==> src/rtl/imem_loader_if.sv <==
// Pin-side and imem-side signal bundle for imem_loader.
// The slave modport is the loader's view; the master modport drives the pins and watches the outputs.
interface imem_loader_if #(
    parameter int ADDR_W = 4
);
    logic              load_req;
    logic              start;
    logic [7:0]        data_in;
    logic              data_stb;
    logic              wr_en;
    logic [ADDR_W-1:0] wr_addr;
    logic [7:0]        wr_data;
    logic              core_run;
    logic              busy;
    logic              err;

    modport master (
        output load_req, start, data_in, data_stb,
        input  wr_en, wr_addr, wr_data, core_run, busy, err
    );

    modport slave (
        input  load_req, start, data_in, data_stb,
        output wr_en, wr_addr, wr_data, core_run, busy, err
    );
endinterface

==> src/rtl/imem_loader.sv <==
// Instruction-memory loader: synchronises an asynchronous byte strobe and streams bytes into imem.
// Optional trailer checksum verification is enabled by defining LOADER_CHECKSUM_EN.
module imem_loader #(
    parameter int IMEM_SZ     = 16,
    parameter int ADDR_W      = 4,
    parameter int SYNC_STAGES = 2
) (
    input  logic          clk,
    input  logic          rst,
    imem_loader_if.slave  bus
);
    typedef enum logic [1:0] {
        IDLE  = 2'd0,
        LOAD  = 2'd1,
        CHECK = 2'd2,
        RUN   = 2'd3
    } state_t;

`ifdef LOADER_CHECKSUM_EN
    localparam state_t AFTER_LOAD = CHECK;
`else
    localparam state_t AFTER_LOAD = RUN;
`endif

    function automatic logic [7:0] csum_next(input logic [7:0] csum, input logic [7:0] data);
        return csum ^ data;
    endfunction

    state_t                 state_r;
    state_t                 state_n;
    logic [SYNC_STAGES-1:0] sync_r;
    logic                   stb_prev_r;
    logic                   edge_s;
    logic [ADDR_W-1:0]      addr_r;
    logic                   last_s;
    logic                   write_s;
    logic                   enter_load_s;
    logic                   wr_en_r;
    logic [ADDR_W-1:0]      wr_addr_r;
    logic [7:0]             wr_data_r;
    logic                   core_run_r;
    logic                   busy_r;
`ifdef LOADER_CHECKSUM_EN
    logic [7:0]             csum_r;
    logic                   err_r;
    logic                   fail_s;
`endif

    assign edge_s = sync_r[SYNC_STAGES-1] & ~stb_prev_r;
    assign last_s = (addr_r == ADDR_W'(IMEM_SZ - 1));

    // Next-state and write decision; abort on load_req low takes priority over a strobe edge.
    always_comb begin
        state_n      = state_r;
        write_s      = 1'b0;
        enter_load_s = 1'b0;
`ifdef LOADER_CHECKSUM_EN
        fail_s       = 1'b0;
`endif
        case (state_r)
            IDLE: begin
                if (bus.load_req) begin
                    state_n      = LOAD;
                    enter_load_s = 1'b1;
                end else if (bus.start) begin
                    state_n = RUN;
                end else begin
                    state_n = IDLE;
                end
            end
            LOAD: begin
                if (!bus.load_req) begin
                    state_n = IDLE;
                end else if (edge_s) begin
                    write_s = 1'b1;
                    if (last_s) begin
                        state_n = AFTER_LOAD;
                    end else begin
                        state_n = LOAD;
                    end
                end else begin
                    state_n = LOAD;
                end
            end
            CHECK: begin
`ifdef LOADER_CHECKSUM_EN
                if (!bus.load_req) begin
                    state_n = IDLE;
                end else if (edge_s) begin
                    if (bus.data_in == csum_r) begin
                        state_n = RUN;
                    end else begin
                        state_n = IDLE;
                        fail_s  = 1'b1;
                    end
                end else begin
                    state_n = CHECK;
                end
`else
                state_n = IDLE;
`endif
            end
            RUN: begin
                if (bus.load_req) begin
                    state_n      = LOAD;
                    enter_load_s = 1'b1;
                end else begin
                    state_n = RUN;
                end
            end
            default: state_n = IDLE;
        endcase
    end

    // State, strobe synchroniser, address counter and registered imem/status outputs.
    always_ff @(posedge clk) begin
        if (rst) begin
            state_r    <= IDLE;
            sync_r     <= '0;
            stb_prev_r <= 1'b0;
            addr_r     <= '0;
            wr_en_r    <= 1'b0;
            wr_addr_r  <= '0;
            wr_data_r  <= 8'h00;
            core_run_r <= 1'b0;
            busy_r     <= 1'b0;
        end else begin
            state_r    <= state_n;
            sync_r     <= {sync_r[SYNC_STAGES-2:0], bus.data_stb};
            stb_prev_r <= sync_r[SYNC_STAGES-1];
            wr_en_r    <= write_s;
            core_run_r <= (state_n == RUN);
            busy_r     <= (state_n == LOAD) || (state_n == CHECK);
            // The address parks on the last slot rather than wrapping past IMEM_SZ-1.
            if (enter_load_s) begin
                addr_r <= '0;
            end else if (write_s && !last_s) begin
                addr_r <= addr_r + ADDR_W'(1);
            end else begin
                addr_r <= addr_r;
            end
            if (write_s) begin
                wr_addr_r <= addr_r;
                wr_data_r <= bus.data_in;
            end else begin
                wr_addr_r <= wr_addr_r;
                wr_data_r <= wr_data_r;
            end
        end
    end

`ifdef LOADER_CHECKSUM_EN
    // Running XOR of written bytes and sticky trailer-mismatch flag.
    always_ff @(posedge clk) begin
        if (rst) begin
            csum_r <= 8'h00;
            err_r  <= 1'b0;
        end else if (enter_load_s) begin
            csum_r <= 8'h00;
            err_r  <= 1'b0;
        end else if (write_s) begin
            csum_r <= csum_next(csum_r, bus.data_in);
        end else if (fail_s) begin
            err_r <= 1'b1;
        end else begin
            csum_r <= csum_r;
            err_r  <= err_r;
        end
    end

    assign bus.err = err_r;
`else
    assign bus.err = 1'b0;
`endif

    assign bus.wr_en    = wr_en_r;
    assign bus.wr_addr  = wr_addr_r;
    assign bus.wr_data  = wr_data_r;
    assign bus.core_run = core_run_r;
    assign bus.busy     = busy_r;
endmodule

==> src/flat_wrapper.sv <==
// flat-port wrapper written by rule: the top's interface ports become plain ports
module imem_loader_flat 
#(
    parameter int IMEM_SZ     = 16,
    parameter int ADDR_W      = 4,
    parameter int SYNC_STAGES = 2
)
  (clk, rst, bus_load_req, bus_start, bus_data_in, bus_data_stb, bus_wr_en, bus_wr_addr, bus_wr_data, bus_core_run, bus_busy, bus_err);
  imem_loader_if #(.ADDR_W(ADDR_W)) bus_i ();
  input  logic clk;
  input  logic rst;
  input wire logic [$bits(bus_i.load_req)-1:0] bus_load_req;
  input wire logic [$bits(bus_i.start)-1:0] bus_start;
  input wire logic [$bits(bus_i.data_in)-1:0] bus_data_in;
  input wire logic [$bits(bus_i.data_stb)-1:0] bus_data_stb;
  output wire logic [$bits(bus_i.wr_en)-1:0] bus_wr_en;
  output wire logic [$bits(bus_i.wr_addr)-1:0] bus_wr_addr;
  output wire logic [$bits(bus_i.wr_data)-1:0] bus_wr_data;
  output wire logic [$bits(bus_i.core_run)-1:0] bus_core_run;
  output wire logic [$bits(bus_i.busy)-1:0] bus_busy;
  output wire logic [$bits(bus_i.err)-1:0] bus_err;
  assign bus_i.load_req = bus_load_req;
  assign bus_i.start = bus_start;
  assign bus_i.data_in = bus_data_in;
  assign bus_i.data_stb = bus_data_stb;
  assign bus_wr_en = bus_i.wr_en;
  assign bus_wr_addr = bus_i.wr_addr;
  assign bus_wr_data = bus_i.wr_data;
  assign bus_core_run = bus_i.core_run;
  assign bus_busy = bus_i.busy;
  assign bus_err = bus_i.err;
  imem_loader #(.IMEM_SZ(IMEM_SZ), .ADDR_W(ADDR_W), .SYNC_STAGES(SYNC_STAGES)) u_core (.clk(clk), .rst(rst), .bus(bus_i));
endmodule
==> config.mk <==
export PLATFORM = ihp-sg13g2
export DESIGN_NAME = imem_loader_flat
export DESIGN_NICKNAME = d
export VERILOG_FILES = /design/src/rtl/imem_loader_if.sv /design/src/rtl/imem_loader.sv /design/src/flat_wrapper.sv
export SDC_FILE = /design/constraint.sdc
export NUM_CORES = 1
export LEC_CHECK = 0
export ABC_AREA = 0
export BUFFER_PORTS_ARGS = -buffer_cell sg13g2_buf_2
export CAP_MARGIN = 20
export CORE_AREA = 18 18 81 84
export CTS_CLUSTER_SIZE = 5
export DETAILED_ROUTE_END_ITERATION = 10
export DIE_AREA = 0 0 99 102
export GPL_TIMING_DRIVEN = 0
export PLACE_DENSITY = 0.74
export RECOVER_POWER = 50
export SLEW_MARGIN = 30
export SYNTH_ARGS = -nofsm -noshare
export SYNTH_HDL_FRONTEND = slang
export SYNTH_SLANG_ARGS = --single-unit
==> constraint.sdc <==
create_clock -name clk -period 1.5 [get_ports clk]
set_input_delay 0.075 -clock clk [delete_from_list [all_inputs] [get_ports clk]]
set_output_delay 0.075 -clock clk [all_outputs]
set_load 0.02 [all_outputs]
# Word level (Yosys, flattened, before mapping)
# Cells that the tools add are included.
# word_totals
ff_bits,24
inputBits,13
# classes
eq_ne,7
n_reduce_logical,6
bitwise_logic,2
muxes,12
n_addsub,1
# op_table
op,count
2-to-1 mux 2 bit,6
== test 2 bit (second input constant),4
case mux 2 bit (4 select lines),1
2-to-1 mux 1 bit,5
adder 4 x 1 -> 4 bit (second input constant),1
== test 2 x 1 -> 1 bit (second input constant),2
== test 4 bit (second input constant),1
OR reduction 2 bit,2
logical NOT 2 bit,1
AND 1 bit,1
logical AND 1 bit,1
logical NOT 1 bit,1
logical OR 1 bit,1
inverter 1 bit,1

# Depth between registers and ports, before layout
# Gate-level depths: netlist (run 1).
# logic_depth
ltp_word,7
mapped_depth,6

# Worst setup path before layout (run 1)
# Ideal clock, no wire load.
# synth_timing
kind,reg-to-reg
start,reg u_core.state_r[0]
end,reg u_core.addr_r[1]
setup_ns,0.138
stages_incl_launch_ff,6
path_slack_ns,0.596
n_path_buf,1
t_arrival_ns,0.766
cell_sequence,dfrbpq_1 > nor2b_2 > and4_1 > buf_8 > nand2_2 > a221oi_1
# synth_between
elab_chain_cells,4
# synth_lines
element,line_no,text
start: declaration,imem_loader.sv:29,state_t state_r;
start signal: assignment,imem_loader.sv:128,state_r <= state_n;
== test 2 bit / logical NOT 2 bit (equally long branches),imem_loader.sv:60,case (state_r)
OR reduction 2 bit (no source line),n/a,
2-to-1 mux 1 bit,n/a,
OR reduction 2 bit (no source line),n/a,
end signal: assignment,imem_loader.sv:138,addr_r <= addr_r + ADDR_W'(1);
end signal: assignment,imem_loader.sv:140,addr_r <= addr_r;
end: declaration,imem_loader.sv:34,logic [ADDR_W-1:0] addr_r;
# Several ways; a longest one is shown, not always the timed one.
# A chain may end at the register's enable or synchronous reset.

# Worst setup path after layout (run 1)
# layout_timing
start,reg u_core.state_r[0]
end,"reg u_core.wr_data_r[3], in the netlist u_core.bus.wr_data[3]"
# layout_between
elab_chain_cells,2
# layout_lines
element,line_no,text
== test 2 x 1 -> 1 bit,imem_loader.sv:60,
2-to-1 mux 1 bit,imem_loader.sv:60,
end signal: assignment,imem_loader.sv:144,wr_data_r <= bus.data_in;
end signal: assignment,imem_loader.sv:147,wr_data_r <= wr_data_r;
end: declaration,imem_loader.sv:40,logic [7:0] wr_data_r;
# Every way passes these cells.

==> impl_results.md, run 1 <==
- Die height: 102 um
- TritonCTS clock tree: built
- Worst slew pin tran: around 180 ps
- Slew headroom: 0.9296
- Setup ws final: 319.6 ps
- Sequential share of power: 0.774
- Die area: 10100 um2
- Place WS: about 330 ps
- Setup CP Type: flip-flop to flip-flop
- Final hold slack: roughly 23 ps
- Final min period: 1180 ps
- CTS Root Cell: buf_2
- IO Pins: 29
- Stages on worst setup path: 7
- # nets final: 178
- Detail Route Antenna Nets: 0
- Metal3 usage in global routing: 0.07507
- Final hold vios: 0
- Total length of routed wires: 3159 um
- Fin. max-slew vios: 0
- Width of the chip: 99 um
- GRT Max-Usage Layer: Metal2
- Crit-path slowest cell: dfrbpq_1
- Core area: 4010 um2
- Largest net degree at the start of global routing: 9
- Syn_area_per_cell: 17.71 um2
- Detail Placement HPWL: 2570 um
- Most frequent cells in the layout: nand2_1, dfrbpq_1, tiehi
- Status: finished, final reports clean
- Grt Metal4 use: 0
- Clock slew seen by the registers of the worst setup and hold paths: 60 ps
- Syn Inst Count: 105
- WL/cell: 19.26 um
- Skew final: 2.261 ps
- Seq/Total Area, Yosys: 0.6059
- First-pass GRT wire length: 5004 um
- Synth unique cells: 25
- Fin Setup TNS: 0 ps
- Post-CTS Setup Inserts: 0
- Cell family with most CP delay: simple AND/OR/NAND/NOR gates
- Ant diodes: 0
- Rows: 17
- Clock share of power: 0.177
- Commonest non-fill, non-tap cell in the layout: nand2_1
- Hold Crit Class: input pin to flip-flop
- Layout cell share with drive strength beyond 1: 0.1402
- Vias after detailed routing: approximately 800
- Dpl cell area: 2284 um2
- Vias in the first global route: 786
- PortBufs: 26
- Post-synthesis register bit count: 23
- Max_cap viols: 0
- WL Metal3: 1382 um
- FF-to-FF path depth: 7
- Clock sink count: 23
- Switching Power: 0.1568 mW
- CP dominant cell by count: buf_8
- N_taps: 0
- Internal power: 0.9271 mW
- Max frequency: 847.2 MHz
- CP arrival: 1250 ps
- Crit-path max FO: 8
- Initial DRC count: 50
- Crit end category: flip-flop
- Ys Warns: 1
- Initial antenna violation count: 0
- Num CTS Buffers: 5
- Gr usage total: 0.04683
- Pins over their fanout limit: 0
- DRT Metal2 WL: 1721 um
- Grt ovf: 0
- CP peak stage delay: roughly 250 ps
- Bufs on Longest Clock Path: 2
- Area grow syn2layout: 24.98%
- Metal4 wire len: 54 um
- Metal2 GRT Util: 0.1161
- Hold depth: 2
- Post-synthesis cell area: 1860 um2
- Worst VDD drop: 5746 uV
- Drt drc: 0
- Unrepaired setup endpoints after global routing: no
- Worst Path Required: roughly 1600 ps
- Vias per inst: 4.872
- Static Leakage: 111.8 nW
- DRT Pass-1 Iters: 4
- Clock latency on the worst-skew pair: about 190 ps
- CP startpoint kind: flip-flop
- Initial Util: 0.4638
- Pwr dens: ~470 nW/um2
- Final GP Congestion: 0.4744
- Switching share of power: 0.1446
- CP Cell Sequence: nor2b_2, and4_1, buf_8, buf_8, buf_1, nand2_1, a21oi_1
- Bufs and invs on worst path: 3
- Setup violators final: 0
- CTS H-tree lvls: 2
- Final instance area: ~2300 um2
- Combinational Power Share: 0.050
- Fin crit share: 0.7869
per-stage QoR:
stage	std cells	utilization	total power, mW
floorplan	127	-	0.8854
global placement	153	0.5624	0.9037
detailed placement	157	0.5697	0.9072
CTS	163	0.5824	1.091
global route	164	0.5796	1.123
finish	164	0.5796	1.084
power groups by stage:
stage / sequential, mW / clock [mW] / combinational [mW]
6_report: 0.839 / 0.191 / 0.0541
5_1_grt: 0.836 / 0.227 / 0.0599
3_3_place_gp: 0.854 / 0 / 0.0499
3_5_place_dp: 0.854 / 0 / 0.0529
4_1_cts: 0.838 / 0.201 / 0.0530
2_1_floorplan: 0.856 / 0 / 0.0289
synthesized netlist by cell type:
library cell	count	share of area
and2_1	1	0.0049
a21o_1	1	0.0068
a21oi_1	15	0.073
buf_4	1	0.0078
dfrbpq_1	23	0.61
nor2_1	5	0.020
tiehi	1	0.0039
nand3_1	1	0.0049
tielo	1	0.0039
a221oi_1	1	0.0078
nor2b_1	5	0.024
nand4_1	1	0.0059
and4_1	1	0.0078
nand2_2	1	0.0059
mux2_2	1	0.011
buf_2	1	0.0049
xnor2_1	1	0.0078
nand2_1	25	0.098
nor3_1	4	0.020
buf_1	3	0.012
buf_8	2	0.025
o21ai_1	2	0.0098
inv_1	6	0.018
a22oi_1	1	0.0058
nor2b_2	1	0.0068
registers in the layout, indices dropped and copies added, names as in the netlist:
register and flops:
u_core.bus.wr_data 8, u_core.stb_prev_r 1, u_core.addr_r 4, u_core.state_r 1
u_core.bus.wr_addr 4, u_core.sync_r 2, u_core.bus.busy 1, u_core.bus.wr_en 1
u_core.bus.core_run 1
area by class of cell:
type,count,area [um2]
fillers,235,1686
tie cells,24,174.2
clock buffers,5,45.36
multi-input cells,67,593.3
clock inverters,1,5.443
flip-flops and latches,23,1127
repair buffers,31,254.0
inverters,6,32.66
plain buffers,7,92.53
cells by family after synthesis:
family / synth area share
AND/OR/NAND/NOR: 0.1971
flip-flops: 0.6059
AO/OA/AOI/OAI: 0.1034
buffers and inverters: 0.06732
other: 0.007805
XOR/XNOR: 0.007805
multiplexers: 0.01073
per-layer routing:
metal   up-vias  share of wire
Metal2      334           0.54
Metal1      453              -
Metal3       12           0.44
Metal5        -              0
Metal4        0          0.017
worst paths after layout:
path,startpoint,endpoint,slack [ps]
max,u_core.state_r[0],u_core.bus.wr_data[3],320
min,rst,u_core.bus.wr_data[7],20
max reg2reg,u_core.state_r[0],u_core.bus.wr_data[3],320
min reg2reg,u_core.sync_r[0],u_core.sync_r[1],270
timing repair:
item,4_1_cts,5_1_grt
endpoints found under the hold margin,0,1
hold buffers,0,1
endpoints found under the setup margin,0,0
resized for setup,0,0
Power figures use the tool's default switching activity.
==> run 2, diff against run 1 <==
==> constraint.sdc (replaced) <==
create_clock -name clk -period 1.2 [get_ports clk]
set_input_delay 0.06 -clock clk [delete_from_list [all_inputs] [get_ports clk]]
set_output_delay 0.06 -clock clk [all_outputs]
set_load 0.02 [all_outputs]
==> run 2 against run 1 <==
Effect of this change:
- critical path depth is the same
- first-iteration DRC count shrank 8.0%
- clock skew is essentially flat
- die area is the same
- via count shrank 0.25%
- clock power grew 26%
- register-to-register slack lost 190 ps
- critical path type unchanged
- largest cell class unchanged
- largest power group unchanged
==> impl_results.md, run 2 (same netlist as run 1, synthesis figures left out) <==
- Switching Power: 0.1970 mW
- Max frequency: 932.0 MHz
- Crit-path slowest cell: dfrbpq_2
- Hold Crit Endpoint: u_core.bus.wr_data[7]
- Min-delay src: bus_data_in[7]
- # nets final: between 150 and 200
- Initial Util: 0.4638
- Initial antenna violation count: 0
- Initial DRC count: 46
- DRT Pass-1 Iters: 4
- Hold depth: 3
- Largest net degree at the start of global routing: 9
- Most frequent cells in the layout: nand2_1, tiehi, dfrbpq_1
- Area grow syn2layout: 26.15%
- PortBufs: 26
- Fin. max-slew vios: 0
- Vias after detailed routing: 797
- Commonest non-fill, non-tap cell in the layout: nand2_1
- Hold Crit Class: input pin to flip-flop
- N_taps: 0
- Detail Route Antenna Nets: 0
- Final GP Congestion: between 0.4 and 0.5
- Worst slew pin tran: between 150 and 200 ps
- IO Pins: 29
- Bufs on Longest Clock Path: 2
- Vias per inst: 4.830
- Vias in the first global route: 789
- Clock sink count: 23
- Final min period: 1073 ps
- Clock slew seen by the registers of the worst setup and hold paths: 70 ps
- CP startpoint kind: flip-flop
- Crit end category: flip-flop
- FF-to-FF setup slack: 130 ps
- Static Leakage: between 100 and 150 nW
- CP Cell Sequence: nor2b_2, and4_1, buf_8, buf_8, buf_2, nand2_1, a21oi_1
- Switching share of power: 0.1450
- Fin Setup TNS: 0 ps
- Max reg flops: 8
- Slew headroom: 0.9309
- Max_cap viols: 0
- FF-to-FF path depth: 7
- Sequential share of power: 0.772
- CTS H-tree lvls: 2
- Pins over their fanout limit: 0
- Setup violators final: 0
- Combinational Power Share: 0.051
- CTS Root Cell: buf_2
- Setup ws final: approximately 130 ps
- Crit-path max FO: 8
- Total length of routed wires: 3166 um
- Clock share of power: 0.177
- WL/cell: 19.19 um
- Critical R2R Capture: u_core.bus.wr_addr[3]
- Stages on worst setup path: 7
- Total area of sequential cells: 1129 um2
- Rows: 17
- Cell family with most CP delay: simple AND/OR/NAND/NOR gates
- Status: finished, final reports clean
- CP dominant cell by count: buf_8
- Detail Placement HPWL: around 2600 um
- CP peak stage delay: 230 ps
- Multi-input gate area: 593.3 um2
- Bufs and invs on worst path: 3
- Skew final: 2.616 ps
- Worst Path Required: approximately 1300 ps
- Worst VDD drop: 7183 uV
- Final hold vios: 0
- Die height: 102 um
- Drt drc: 0
- Core Util, Final: 0.5851
- Internal power: roughly 1.2 mW
- Pwr dens: 579.2 nW/um2
- Width of the chip: 99 um
- Layout cell share with drive strength beyond 1: 0.1576
- RR Startpoint: u_core.state_r[0]
- Setup CP Type: flip-flop to flip-flop
- Grt ovf: 0
- Core area: 4010 um2
- CP arrival: between 1000 and 1500 ps
- Filler cell count: 235
- Fin crit share: 0.8941
- Die area: 10100 um2
- Num CTS Buffers: 5
- Clock latency on the worst-skew pair: 200 ps
- First-pass GRT wire length: 5032 um
- Place WS: 26.98 ps
- Ant diodes: 0
- TritonCTS clock tree: built
- Gr usage total: 0.04704
- Unrepaired setup endpoints after global routing: no
==> run 2: area by class of cell <==
class                   count  area share
plain buffers               7     0.03944
clock buffers               5     0.01933
clock inverters             1    0.002320
inverters                   6     0.01392
multi-input cells          67      0.2529
flip-flops and latches     23      0.4811
tie cells                  24     0.07425
repair buffers             32      0.1168
==> run 2: worst max-delay path by stage <==
stage,startpoint,to,slack (ps)
final,u_core.state_r[0],u_core.bus.wr_addr[3],130
after global routing,u_core.state_r[0],u_core.bus.wr_addr[3],30
after CTS,u_core.state_r[0],u_core.bus.wr_data[3],40
after detailed placement,u_core.state_r[0],u_core.bus.wr_data[3],30
after global placement,u_core.state_r[0],u_core.addr_r[1],250
after floorplan,u_core.state_r[0],u_core.addr_r[1],300
==> run 2: power by group through the flow <==
stage / clock network (mW) / logic, mW / registers, mW
2_1_floorplan: 0 / 0.0362 / 1.07
3_3_place_gp: 0 / 0.0624 / 1.07
3_5_place_dp: 0 / 0.0661 / 1.07
4_1_cts: 0.251 / 0.0683 / 1.05
5_1_grt: 0.284 / 0.0773 / 1.05
6_report: 0.240 / 0.0698 / 1.05
==> run 2: tightest hold or removal path: cells and delay by family <==
kind                   cells  cell delay (ps)
AO/OA/AOI/OAI              1               50
buffers and inverters      1               60
AND/OR/NAND/NOR            1               30
==> run 2: repair_timing <==
action	CTS	global route
endpoints found under the setup margin	1	8
setup buffers	0	0
hold buffers	1	1
resized for setup	1	2
hold endpoints to repair	1	1
pin swaps	0	0
==> run 2: layer usage <==
layer   global-route usage  routed length [um]  vias up
Metal1                   -                   -      452
Metal2              0.1180                1766      332
Metal3             0.07432                1359       13
Metal4                   0                  40        0
Metal5                   0                   0        -
==> run 2: metrics by stage <==
| step | hold slack, ps | cell area, um2 | std cells | total power [mW] |
|---|---|---|---|---|
| finish | 25.66 | 2346 | 165 | 1.359 |
| global route | 1.591 | 2346 | 165 | 1.407 |
| CTS | 2.565 | 2353 | 164 | 1.366 |
| detailed placement | 215.3 | 2284 | 157 | 1.134 |
| global placement | 214.8 | 2255 | 153 | 1.130 |
| floorplan | 150.1 | 2019 | 127 | 1.107 |
